## config.mk

```make
export PLATFORM = asap7
export DESIGN_NAME = mem_load_controller_flat
export DESIGN_NICKNAME = d
export VERILOG_FILES = /design/src/rtl/mem_load_controller_pkg.sv /design/src/rtl/mem_load_controller_if.sv /design/src/rtl/mem_load_controller.sv /design/src/flat_wrapper.sv
export SDC_FILE = /design/constraint.sdc
export NUM_CORES = 1
export LEC_CHECK = 0
export ABC_CLOCK_PERIOD_IN_PS = 550
export BUFFER_PORTS_ARGS = -buffer_cell BUFx3_ASAP7_75t_R
export CAP_MARGIN = 20
export CORE_MARGIN = 0.5
export CORE_UTILIZATION = 61
export CORNER = TC
export CTS_BUF_LIST = BUFx16f_ASAP7_75t_R
export DETAILED_ROUTE_END_ITERATION = 10
export HOLD_SLACK_MARGIN = 15.0
export MAX_ROUTING_LAYER = M5
export PLACE_DENSITY = 0.91
export SYNTH_ARGS = -nofsm -noshare
export SYNTH_HDL_FRONTEND = slang
export SYNTH_SLANG_ARGS = --single-unit
```

## constraint.sdc

```tcl
# times in ps, capacitances in fF
create_clock -name clk -period 550 [get_ports clk]
set_input_delay 0 -clock clk [delete_from_list [all_inputs] [get_ports clk]]
set_output_delay 0 -clock clk [all_outputs]
set_load 2 [all_outputs]
```

## src/rtl/mem_load_controller_pkg.sv

```systemverilog
// mem_load_controller_pkg: shared widths, FSM state codes and header field positions.
// Contents:
//   DEF_ADDR_W / DEF_DATA_W - default register address and data widths
//   ST_*                    - FSM state codes (IDLE, HDR1, DATA, CHK, FIN)
//   HDR*_                   - bit positions of the header-0 and header-1 fields
package mem_load_controller_pkg;

    localparam int DEF_ADDR_W = 4;
    localparam int DEF_DATA_W = 8;

    localparam logic [2:0] ST_IDLE = 3'd0;
    localparam logic [2:0] ST_HDR1 = 3'd1;
    localparam logic [2:0] ST_DATA = 3'd2;
    localparam logic [2:0] ST_CHK  = 3'd3;
    localparam logic [2:0] ST_FIN  = 3'd4;

    // header 0: bit0 selects the instruction register, all higher bits must be zero
    localparam int HDR0_INSTR_BIT = 0;
    // header 1: [7:4] base address, [3:0] payload count minus one
    localparam int HDR1_BASE_LSB = 4;
    localparam int HDR1_CNT_LSB  = 0;
    localparam int HDR_FIELD_W   = 4;

endpackage

```

## src/rtl/mem_load_controller_if.sv

```systemverilog
// mem_load_controller_if: byte-stream input and register-write bus of the load controller.
// Signals:
//   in_valid/in_data/in_ready - byte stream handshake (transfer on valid && ready)
//   abort                     - synchronous cancel of the current transfer
//   load/is_instruction/load_address/cpu_input - register write port
//   cpu_halt/done/err         - CPU hold, completion pulse, error flag
// Modports: master (stream source / register consumer), slave (controller).
interface mem_load_controller_if
    import mem_load_controller_pkg::*;
#(
    parameter int ADDR_W = DEF_ADDR_W,
    parameter int DATA_W = DEF_DATA_W
);
    logic              in_valid;
    logic [DATA_W-1:0] in_data;
    logic              in_ready;
    logic              abort;
    logic              load;
    logic              is_instruction;
    logic [ADDR_W-1:0] load_address;
    logic [DATA_W-1:0] cpu_input;
    logic              cpu_halt;
    logic              done;
    logic              err;

    modport master (
        output in_valid, in_data, abort,
        input  in_ready, load, is_instruction, load_address, cpu_input, cpu_halt, done, err
    );

    modport slave (
        input  in_valid, in_data, abort,
        output in_ready, load, is_instruction, load_address, cpu_input, cpu_halt, done, err
    );
endinterface

```

## src/rtl/mem_load_controller.sv

```systemverilog
// mem_load_controller: decodes a header + payload byte stream into register write strobes.
// Ports:
//   clk - clock, all state changes on its rising edge
//   rst - asynchronous active-high reset
//   bus - mem_load_controller_if.slave (stream in, register write out, halt/done/err)
// Optional feature: define LOAD_CHECKSUM_EN to accept and verify a modulo-256 checksum
// byte after the payload; undefined, DATA goes straight to FIN and no sum is kept.
module mem_load_controller
    import mem_load_controller_pkg::*;
#(
    parameter int ADDR_W = DEF_ADDR_W,
    parameter int DATA_W = DEF_DATA_W
) (
    input logic                  clk,
    input logic                  rst,
    mem_load_controller_if.slave bus
);

    logic [2:0]             state_q, state_d;
    logic                   is_instr_q, is_instr_d;
    logic                   hdr_err_q, hdr_err_d;
    logic                   err_q, err_d;
    logic                   load_q, load_d;
    logic [ADDR_W-1:0]      base_q, base_d;
    logic [ADDR_W-1:0]      addr_q, addr_d;
    logic [HDR_FIELD_W-1:0] cnt_q, cnt_d;
    logic [HDR_FIELD_W-1:0] idx_q, idx_d;
    logic [DATA_W-1:0]      data_q, data_d;
`ifdef LOAD_CHECKSUM_EN
    logic [DATA_W-1:0]      sum_q, sum_d;
`endif
    logic                   mid;
    logic                   accept;

    // abort only acts while a transfer is being received, never in IDLE or FIN
    assign mid    = state_q != ST_IDLE && state_q != ST_FIN;
    assign accept = bus.in_valid && bus.in_ready;

    assign bus.in_ready       = state_q != ST_FIN && !bus.abort;
    assign bus.load           = load_q;
    assign bus.is_instruction = is_instr_q;
    assign bus.load_address   = addr_q;
    assign bus.cpu_input      = data_q;
    // the final byte's load lands in the cycle after acceptance, so load_q extends the hold
    assign bus.cpu_halt       = state_q != ST_IDLE || load_q;
    assign bus.done           = state_q == ST_FIN;
    assign bus.err            = err_q;

    always_comb begin
        state_d    = state_q;
        is_instr_d = is_instr_q;
        hdr_err_d  = hdr_err_q;
        err_d      = err_q;
        load_d     = 1'b0;
        base_d     = base_q;
        addr_d     = addr_q;
        cnt_d      = cnt_q;
        idx_d      = idx_q;
        data_d     = data_q;
`ifdef LOAD_CHECKSUM_EN
        sum_d      = sum_q;
`endif
        if (mid && bus.abort) begin
            state_d = ST_FIN;
            err_d   = 1'b1;
        end else begin
            case (state_q)
                ST_IDLE: if (accept) begin
                    is_instr_d = bus.in_data[HDR0_INSTR_BIT];
                    hdr_err_d  = |bus.in_data[DATA_W-1:1];
                    err_d      = 1'b0;
                    state_d    = ST_HDR1;
                end
                ST_HDR1: if (accept) begin
                    base_d  = ADDR_W'(bus.in_data[HDR1_BASE_LSB +: HDR_FIELD_W]);
                    cnt_d   = bus.in_data[HDR1_CNT_LSB +: HDR_FIELD_W];
                    idx_d   = '0;
`ifdef LOAD_CHECKSUM_EN
                    sum_d   = '0;
`endif
                    state_d = ST_DATA;
                end
                ST_DATA: if (accept) begin
                    // a bad header still consumes the payload but never writes
                    load_d = !hdr_err_q;
                    if (!hdr_err_q) begin
                        addr_d = base_q + ADDR_W'(idx_q);
                        data_d = bus.in_data;
                    end
                    idx_d = idx_q + 1'b1;
`ifdef LOAD_CHECKSUM_EN
                    sum_d = sum_q + bus.in_data;
                    if (idx_q == cnt_q) state_d = ST_CHK;
`else
                    if (idx_q == cnt_q) begin
                        state_d = ST_FIN;
                        err_d   = hdr_err_q;
                    end
`endif
                end
`ifdef LOAD_CHECKSUM_EN
                ST_CHK: if (accept) begin
                    // loads already issued are not retracted on a mismatch
                    err_d   = hdr_err_q || bus.in_data != sum_q;
                    state_d = ST_FIN;
                end
`endif
                default: state_d = ST_IDLE;
            endcase
        end
    end

    always_ff @(posedge clk or posedge rst) begin
        if (rst) begin
            state_q    <= ST_IDLE;
            is_instr_q <= 1'b0;
            hdr_err_q  <= 1'b0;
            err_q      <= 1'b0;
            load_q     <= 1'b0;
            base_q     <= '0;
            addr_q     <= '0;
            cnt_q      <= '0;
            idx_q      <= '0;
            data_q     <= '0;
`ifdef LOAD_CHECKSUM_EN
            sum_q      <= '0;
`endif
        end else begin
            state_q    <= state_d;
            is_instr_q <= is_instr_d;
            hdr_err_q  <= hdr_err_d;
            err_q      <= err_d;
            load_q     <= load_d;
            base_q     <= base_d;
            addr_q     <= addr_d;
            cnt_q      <= cnt_d;
            idx_q      <= idx_d;
            data_q     <= data_d;
`ifdef LOAD_CHECKSUM_EN
            sum_q      <= sum_d;
`endif
        end
    end

endmodule
```

## src/flat_wrapper.sv

```systemverilog
// flat-port wrapper written by rule: the top's interface ports become plain ports
module mem_load_controller_flat import mem_load_controller_pkg::*;
#(
    parameter int ADDR_W = DEF_ADDR_W,
    parameter int DATA_W = DEF_DATA_W
)
  (clk, rst, bus_in_valid, bus_in_data, bus_abort, bus_in_ready, bus_load, bus_is_instruction, bus_load_address, bus_cpu_input, bus_cpu_halt, bus_done, bus_err);
  mem_load_controller_if #(.ADDR_W(ADDR_W), .DATA_W(DATA_W)) bus_i ();
  input logic clk;
  input logic rst;
  input wire logic [$bits(bus_i.in_valid)-1:0] bus_in_valid;
  input wire logic [$bits(bus_i.in_data)-1:0] bus_in_data;
  input wire logic [$bits(bus_i.abort)-1:0] bus_abort;
  output wire logic [$bits(bus_i.in_ready)-1:0] bus_in_ready;
  output wire logic [$bits(bus_i.load)-1:0] bus_load;
  output wire logic [$bits(bus_i.is_instruction)-1:0] bus_is_instruction;
  output wire logic [$bits(bus_i.load_address)-1:0] bus_load_address;
  output wire logic [$bits(bus_i.cpu_input)-1:0] bus_cpu_input;
  output wire logic [$bits(bus_i.cpu_halt)-1:0] bus_cpu_halt;
  output wire logic [$bits(bus_i.done)-1:0] bus_done;
  output wire logic [$bits(bus_i.err)-1:0] bus_err;
  assign bus_i.in_valid = bus_in_valid;
  assign bus_i.in_data = bus_in_data;
  assign bus_i.abort = bus_abort;
  assign bus_in_ready = bus_i.in_ready;
  assign bus_load = bus_i.load;
  assign bus_is_instruction = bus_i.is_instruction;
  assign bus_load_address = bus_i.load_address;
  assign bus_cpu_input = bus_i.cpu_input;
  assign bus_cpu_halt = bus_i.cpu_halt;
  assign bus_done = bus_i.done;
  assign bus_err = bus_i.err;
  mem_load_controller #(.ADDR_W(ADDR_W), .DATA_W(DATA_W)) u_core (.clk(clk), .rst(rst), .bus(bus_i));
endmodule
```

# Word level (Yosys, flattened, before mapping)
# Index checks and enable logic that the tools add are counted.
dict set report totals {
  ff_bits 31
  output_inout_bits 18
  wordCells 60
  inputBits 12
}
dict set report op_classes {
  reduce_logical 18
  bitwise_logic 2
  n_mux 17
  addsub 2
  eq_ne 11
}
# op count
set ops {}
lappend ops {{AND reduction 4 bit} 4}
lappend ops {{two-way mux 3 bit} 5}
lappend ops {{inequality test 3 x 1 -> 1 bit, second input constant} 4}
lappend ops {{case mux 3 bit (3 select lines)} 1}
lappend ops {{two-way mux 4 bit} 2}
lappend ops {{case mux 4 bit (2 select lines)} 1}
lappend ops {{two-way mux 1 bit} 7}
lappend ops {{OR reduction 7 bit} 1}
lappend ops {{AND reduction 3 bit} 2}
lappend ops {{nonzero test 3 bit} 2}
lappend ops {{adder 4 x 1 -> 4 bit, second input constant} 1}
lappend ops {{adder 4 bit} 1}
lappend ops {{== test 4 bit} 1}
lappend ops {{logical AND 1 bit} 4}
lappend ops {{inequality test 2 x 1 -> 1 bit, second input constant} 2}
lappend ops {{== test 3 x 1 -> 1 bit, second input constant} 1}
lappend ops {{== test 3 x 2 -> 1 bit, second input constant} 1}
lappend ops {{== test 3 bit, second input constant} 1}
lappend ops {{zero test 3 bit} 1}
lappend ops {{inequality test 3 bit, second input constant} 1}
lappend ops {{zero test 1 bit} 2}
lappend ops {{inverter 1 bit} 2}
lappend ops {{case mux 1 bit (2 select lines)} 1}
lappend ops {{nonzero test 2 bit} 1}
lappend ops {{logical OR 1 bit} 1}

# Depth between registers and ports, before layout
# Gate-level depths: netlist (run 1).
dict set report logic_depth {
  ltp_word 6
  ltp_mapped 7
}

# Worst setup path after synthesis (run 1)
# No wires, ideal clock.
dict set report synth_timing {
  kind {reg-to-reg}
  start {reg u_core.idx_q[0]}
  end {reg u_core.addr_q[3] (netlist: u_core.bus.load_address[3])}
  t_required_ps 530.8
  path_buffers 0
  period_less_slack_ps 277.7
  arrival_time_ps 258.6
  stages_incl_launch_ff 8
  path_slack_ps 272.3
  cell_sequence {DFFASRHQNx1 NOR2x1 FAx1 FAx1 XOR2x2 XNOR2x2 NOR2x1 AO21x1}
}
dict set report synth_between {
  elab_chain_cells 1
}
# element line_no
set synth_rtl {}
lappend synth_rtl {{start: declaration} mem_load_controller.sv:27} ;# logic [HDR_FIELD_W-1:0] idx_q, idx_d;
lappend synth_rtl {{start signal: assignment} mem_load_controller.sv:137} ;# idx_q <= idx_d;
lappend synth_rtl {{adder 4 bit} mem_load_controller.sv:87} ;# addr_d = base_q + ADDR_W'(idx_q);
lappend synth_rtl {{end signal: assignment} mem_load_controller.sv:135} ;# addr_q <= addr_d;
lappend synth_rtl {{end: declaration} mem_load_controller.sv:25} ;# logic [ADDR_W-1:0] addr_q, addr_d;
# No other way between the ends.
# A chain may end at the register's enable or synchronous reset.

# Final worst setup path (run 1)
dict set report layout_timing {
  start {reg u_core.state_q[0]}
  end {reg u_core.addr_q[2] (netlist: u_core.bus.load_address[2])}
}
dict set report layout_between {
  elab_chain_cells 5
}
# element line_no
set layout_rtl {}
lappend layout_rtl {{start: declaration} mem_load_controller.sv:19} ;# logic [2:0] state_q, state_d;
lappend layout_rtl {{start signal: assignment} mem_load_controller.sv:129} ;# state_q <= state_d;
lappend layout_rtl {{inequality test 3 bit / nonzero test 3 bit (equally long branches)} {mem_load_controller.sv:36, mem_load_controller.sv:39}}
lappend layout_rtl {{logical AND 1 bit} mem_load_controller.sv:36} ;# assign mid = state_q != ST_IDLE && state_q != ST_FIN;
lappend layout_rtl {{logical AND 1 bit} mem_load_controller.sv:63} ;# if (mid && bus.abort) begin
lappend layout_rtl {{inverter 1 bit (no line)} n/a}
lappend layout_rtl {{AND reduction 4 bit (no line) (*)} n/a}
# Every way passes the cells marked *; elsewhere a longest branch is shown, timed or not.

==> metrics, run 1 <==
Req. time, crit path 570 ps; gr usage total 15.9%; CTS Hold Buffers Added 17; Tmin final 352 ps; io pins 30; period utilisation layout 64.0%; Die Wd 7.23 um; drt drc 0; status finished clean; Final Worst Setup Slack 198 ps; worst slew pin tran 253 ps; total power 0.379 mW; final setup violation count 0; Worst-Skew Late Latency 39 ps; asr flop ratio synth 100%; CP endpoint kind flip-flop; row cnt 22; Setup Skew 1.85 ps; Diodes inserted 0; DR WL/cell 1.64 um; synth unique cells 25; placed instance count 256; sequential fraction of the synthesis area 49.6%; area leader, netlist DFFASRHQNx1; Fin Setup TNS 0 ps; max incr delay on CP 91 ps; CTS tree built; Mapped Avg Cell Area 0.148 sq um; synth warn 1; max-cap violations 0; clk slew on worst S/H paths 9 ps; IO buf count 29; CTS root buffer BUFx16f; top-area cell type share of the netlist area 49.6%; final antenna-violating net count 0; CP max-delay cell DFFASRHQNx1; most frequent cells after synthesis DFFASRHQNx1 (31), INVx1 (27), OA21x2 (23), NAND2x1 (14), OR2x2 (9); final RePlAce weighted congestion 0.572; hold crit path type in -> reg; post_cts resized 0; ys flop type DFFASRHQNx1; Mapped Area 23.7 sq um; Initial Utilization 64.8%; share of cells above drive strength 1 42.2%; RSZ-0062 raised after global routing false; worst-path maximum fanout 14; final std cells w/o fill 281; Setup WS pre-CTS 204 ps; DP Area 28.2 sq um; vias per cell 6.06; CORE AREA 36.6 sq um; CTS max path bufs 2; headroom to the max-slew limit 21.1%; Final nets 250; CTS H-tree depth 2; CP cell instances NAND2x1 > OR5x1 > INVx1 > OA21x2; pin count of the biggest net entering global routing 32; most common cell in the netlist DFFASRHQNx1; CP Class reg -> reg; die area 52.3 sq um; Synth Instances 160; fin area 31.2 sq um; PD cells 12100 mW/mm^2; Die Span Y 7.23 um; synth top area cells DFFASRHQNx1 (50%), OA21x2 (9.9%), NAND2x1 (5.2%); Remaining Overflow, GRT 0; Startpoint Class flip-flop; post-DP HPWL 306 um; vias in the first global route 1596; DRT Wirelength 462 um; Max Transition Viols Final 0; #FFs+latches synth 31; Vias 1702; Max Freq 2840 MHz; static leakage 22.7 nW; global-route wire length before repair 757 um; # clock sinks 31; Iter 0 DRT Violations 61; first-pass iteration count of the detailed router 4; Area Growth Syn to Fin 31.7%; IR drop worst, VDD 4.34 mV; worst endpoint data arrival time 372 ps; setup bufs post-CTS 0; Final Hold Viols 0; CTS Buf Count 5
==> cell usage in the layout, fill, tap and decap left out, types with 2 or more instances in the layout <==
cell         instances
OA21x2              23
DFFASRHQNx1         31
OR2x2                9
NAND2x1             14
BUFx2               17
OR5x1                4
BUFx3               29
XOR2x2               2
XNOR2x2              6
AO21x1               4
AND3x1               2
INVx1               28
NOR2x1               6
OR4x1                4
OAI21x1              5
AND2x2               4
BUFx16f              5
AND4x1               3
FAx1                 2
TIEHIx1             31
==> path summary, 6_finish.rpt <==
check | endpoint | cells after the start | slack, ps | from
setup / recovery | u_core.bus.load_address[2]$_DFFE_PP0P_ | 4 | 198 | u_core.state_q[0]$_DFFE_PP0P_
hold / removal | u_core.state_q[0]$_DFFE_PP0P_ | 4 | 17 | bus_in_valid
setup reg to reg | u_core.bus.load_address[2]$_DFFE_PP0P_ | 4 | 198 | u_core.state_q[0]$_DFFE_PP0P_
hold reg to reg | u_core.bus.err$_DFFE_PP0P_ | 2 | 71 | u_core.bus.err$_DFFE_PP0P_
max in group asynchronous | u_core.bus.err$_DFFE_PP0P_ | 2 | 484 | rst
min in group asynchronous | u_core.bus.cpu_input[5]$_DFFE_PP0P_ | 2 | 24 | rst
==> where the power goes <==
group          internal [mW]  total [mW]  leakage, nW  switching, mW
Combinational         0.0891       0.161         14.6         0.0723
Clock                 0.0642      0.0939         2.74         0.0297
Sequential            0.0981       0.123         5.34         0.0254
Total                  0.251       0.379         22.7          0.127
==> metrics by stage <==
| stage | hold slack (ps) | utilization, % |
|---|---|---|
| final | 17.3 | 85.3 |
| after detailed placement | 28.3 | 77.0 |
| after CTS | 16.2 | 85.3 |
| after global routing | 16.8 | 85.3 |
| after global placement | 27.7 | 77.0 |
| after floorplan | 10.7 | - |
==> per-layer routing <==
metal	GRT usage [%]	part of all wire [%]	routed length, um	up-vias
M7	-	0	0	-
M6	-	0	0	0
M5	4.88	4.1	19	0
M4	2.71	8.9	41	23
M3	26.2	54	250	136
M2	26.2	32	150	914
M1	-	-	-	629
==> worst max-delay path, delay by kind of cell, from the launching register on <==
kind,cells,cell delay (ps)
and+or+nand+nor,2,119
DFF,1,91
buffers and inverters,1,77
AOI/OAI and AO/OA,1,40
==> logic make-up after synthesis <==
| family | share of synthesized area [%] |
|---|---|
| buffers and inverters | 7.76 |
| AO/OA/AOI/OAI | 15.6 |
| other | 0.185 |
| flip-flops | 49.6 |
| adder cells (fa/ha/maj) | 1.72 |
| XOR/XNOR | 6.16 |
| AND/OR/NAND/NOR | 18.9 |
==> registers in the layout (all words and copies together) (netlist names) <==
name and count:
u_core.bus.load_address 4, u_core.bus.cpu_input 8, u_core.bus.load 1, u_core.hdr_err_q 1, u_core.idx_q 4, u_core.cnt_q 4
u_core.state_q 3, u_core.base_q 4, u_core.bus.err 1, u_core.bus.is_instruction 1
==> area by class of cell <==
cell class,instances,area [sq um]
Sequential cell,31,11.8
Multi-Input combinational cell,94,10.0
Fill cell,121,5.38
Timing Repair Buffer,46,3.78
Clock buffer,5,1.60
Tie cell,31,1.36
Tap cell,44,1.28
Inverter,27,1.18
Clock inverter,3,0.190
Power figures use the tool's default switching activity.
==> run 2, diff against run 1 <==
--- a/config.mk
+++ b/config.mk
@@ -5,17 +5,17 @@
 export SDC_FILE = /design/constraint.sdc
 export NUM_CORES = 1
 export LEC_CHECK = 0
-export ABC_CLOCK_PERIOD_IN_PS = 550
+export ABC_CLOCK_PERIOD_IN_PS = 370
 export BUFFER_PORTS_ARGS = -buffer_cell BUFx3_ASAP7_75t_R
 export CAP_MARGIN = 20
 export CORE_MARGIN = 0.5
-export CORE_UTILIZATION = 61
+export CORE_UTILIZATION = 56
 export CORNER = TC
 export CTS_BUF_LIST = BUFx16f_ASAP7_75t_R
 export DETAILED_ROUTE_END_ITERATION = 10
 export HOLD_SLACK_MARGIN = 15.0
 export MAX_ROUTING_LAYER = M5
-export PLACE_DENSITY = 0.91
+export PLACE_DENSITY = 0.85
 export SYNTH_ARGS = -nofsm -noshare
 export SYNTH_HDL_FRONTEND = slang
 export SYNTH_SLANG_ARGS = --single-unit
==> constraint.sdc (replaced) <==
# times in ps, capacitances in fF
create_clock -name clk -period 370 [get_ports clk]
set_input_delay 0 -clock clk [delete_from_list [all_inputs] [get_ports clk]]
set_output_delay 0 -clock clk [all_outputs]
set_load 2 [all_outputs]
==> metrics, run 2 (synthesis gave the netlist of run 1 again) <==
Vias 1638 (-3.8%); die area 56.3 sq um (+7.7%); status finished clean; Final Hold Viols 0 (unchanged); PD cells 17700 mW/mm^2 (+46%); Fin Setup TNS 0 ps (unchanged); CTS max path bufs 2 (unchanged); commonest non-fill, non-tap cell in the layout BUFx3; CTS root buffer BUFx16f; gr usage total 13.2% (-2.7 points); Startpoint Class flip-flop; period utilisation layout 82.6% (+19 points); Setup WS pre-CTS 72.0 ps (-132 ps); share of cells above drive strength 1 42.4% (+0.24 points); vias in the first global route 1620 (+1.5%); worst slew pin tran 256 ps (+3.66 ps); Worst-Skew Late Latency 39 ps (about the same); worst-path maximum fanout 9 (-5); reg2reg start u_core.state_q[0]$_DFFE_PP0P_; static leakage 23.1 nW (+1.8%); Diodes inserted 0 (unchanged); clk slew on worst S/H paths 9 ps (about the same); internal reg-to-reg setup slack 64 ps (-134 ps); row cnt 23 (+4.5%); fin area 31.4 sq um (+0.56%); io pins 30 (unchanged); final RePlAce weighted congestion 0.572 (about the same); final setup violation count 0 (unchanged); Initial Utilization 59.3% (-5.4 points); DRT Wirelength 424 um (-8.2%); Max Freq 3270 MHz (+15%); CP endpoint kind flip-flop; hold crit path type in -> reg; DR WL/cell 1.49 um (-9.2%); CP Class reg -> reg; R2R Path End u_core.idx_q[3]$_DFFE_PP0P_; headroom to the max-slew limit 19.9% (-1.1 points); Final Worst Setup Slack 64.3 ps (-134 ps); setup bufs post-CTS 0 (unchanged); Max Transition Viols Final 0 (unchanged); post_cts resized 0 (unchanged); drt drc 0 (unchanged); Final nets 253 (+1.2%); cells on worst reg2reg path 5 (+1); Area Growth Syn to Fin 32.5%; commonest cells after routing, fill and taps aside BUFx3 (32), DFFASRHQNx1 (31), TIEHIx1 (31); vias per cell 5.77 (-4.8%); Die Wd 7.50 um (+3.8%); Remaining Overflow, GRT 0 (unchanged); IO buf count 29 (unchanged); Largest register FFs 8 (unchanged); Req. time, crit path 391 ps (-179 ps); first-pass iteration count of the detailed router 3 (-1); global-route wire length before repair 714 um (-5.7%); DP Area 28.5 sq um (+1.1%); # clock sinks 31 (unchanged); final antenna-violating net count 0 (unchanged); Setup Skew 2.97 ps (+1.12 ps); CORE AREA 39.9 sq um (+9.1%); pin count of the biggest net entering global routing 32 (unchanged); critical path endpoint u_core.idx_q[3]$_DFFE_PP0P_; RSZ-0062 raised after global routing false; CTS tree built; CTS Buf Count 5 (unchanged); Hold Path Origin bus_in_valid; hold path cells 4 (unchanged); max-cap violations 0 (unchanged); post-DP HPWL 302 um (-1.3%); IR drop worst, VDD 6.44 mV (+48%); Worst Setup SP u_core.state_q[0]$_DFFE_PP0P_; Die Span Y 7.50 um (+3.8%); CTS Hold Buffers Added 17 (unchanged); worst endpoint data arrival time 327 ps (-45 ps); CTS H-tree depth 2 (unchanged); Tmin final 306 ps (-46.0 ps); Iter 0 DRT Violations 28 (-54%)
[run 2: changes by cell type in the layout (fill, tap and decap cells not counted)]
cell   delta
INVx4     -1
INVx2     -1
BUFx3     +3
[run 2: worst min path at each step]
stage               slack [ps]                                   to
finish                      17        u_core.state_q[1]$_DFFE_PP0P_
global route                18  u_core.bus.cpu_input[0]$_DFFE_PP0P_
CTS                         17        u_core.state_q[0]$_DFFE_PP0P_
detailed placement          28          u_core.cnt_q[2]$_DFFE_PP0P_
global placement            28          u_core.cnt_q[2]$_DFFE_PP0P_
floorplan                   11         u_core.base_q[2]$_DFFE_PP0P_
[run 2: where the power goes]
part	total (mW)	internal, mW	leakage, nW	switching (mW)
sequential	0.180	0.146	5.34	0.0341
clock	0.133	0.0934	2.58	0.0398
combinational	0.241	0.134	15.2	0.107
total	0.555	0.373	23.1	0.181
[run 2: area by class of cell]
| type | count | area [sq um] |
|---|---|---|
| fill | 186 | 8.54 |
| inverter | 27 | 1.18 |
| clock inverter | 1 | 0.0437 |
| tap | 46 | 1.34 |
| sequential | 31 | 11.8 |
| multi-input combinational | 94 | 10.0 |
| timing repair buffer | 49 | 4.04 |
| tie | 31 | 1.36 |
| clock buffer | 5 | 1.60 |
[run 2: per-stage QoR]
step | utilization, % | hold WS, ps | std cells | power (mW)
floorplan | - | 10.7 | 190 | 0.368
global placement | 71.4 | 27.5 | 261 | 0.413
detailed placement | 71.4 | 27.9 | 261 | 0.418
CTS | 78.6 | 17.1 | 284 | 0.555
global route | 78.6 | 17.7 | 284 | 0.569
finish | 78.6 | 17.0 | 284 | 0.555
[run 2: layer usage]
layer / part of all wire [%] / global-route usage [%] / routed length [um] / vias up
M6: 0 / - / 0 / 0
M5: 3.8 / 3.89 / 16 / 0
M1: - / - / - / 633
M3: 52 / 21.2 / 221 / 88
M7: 0 / - / 0 / -
M4: 6.8 / 3.10 / 29 / 23
M2: 37 / 21.5 / 156 / 894
[run 2: critical path, stage by stage, from the launching register on]
cell and delay (ps):
DFFASRHQNx1 91, XNOR2x1 37, OR5x1 60, OR3x1 40, XOR2x2 39, AND2x4 19
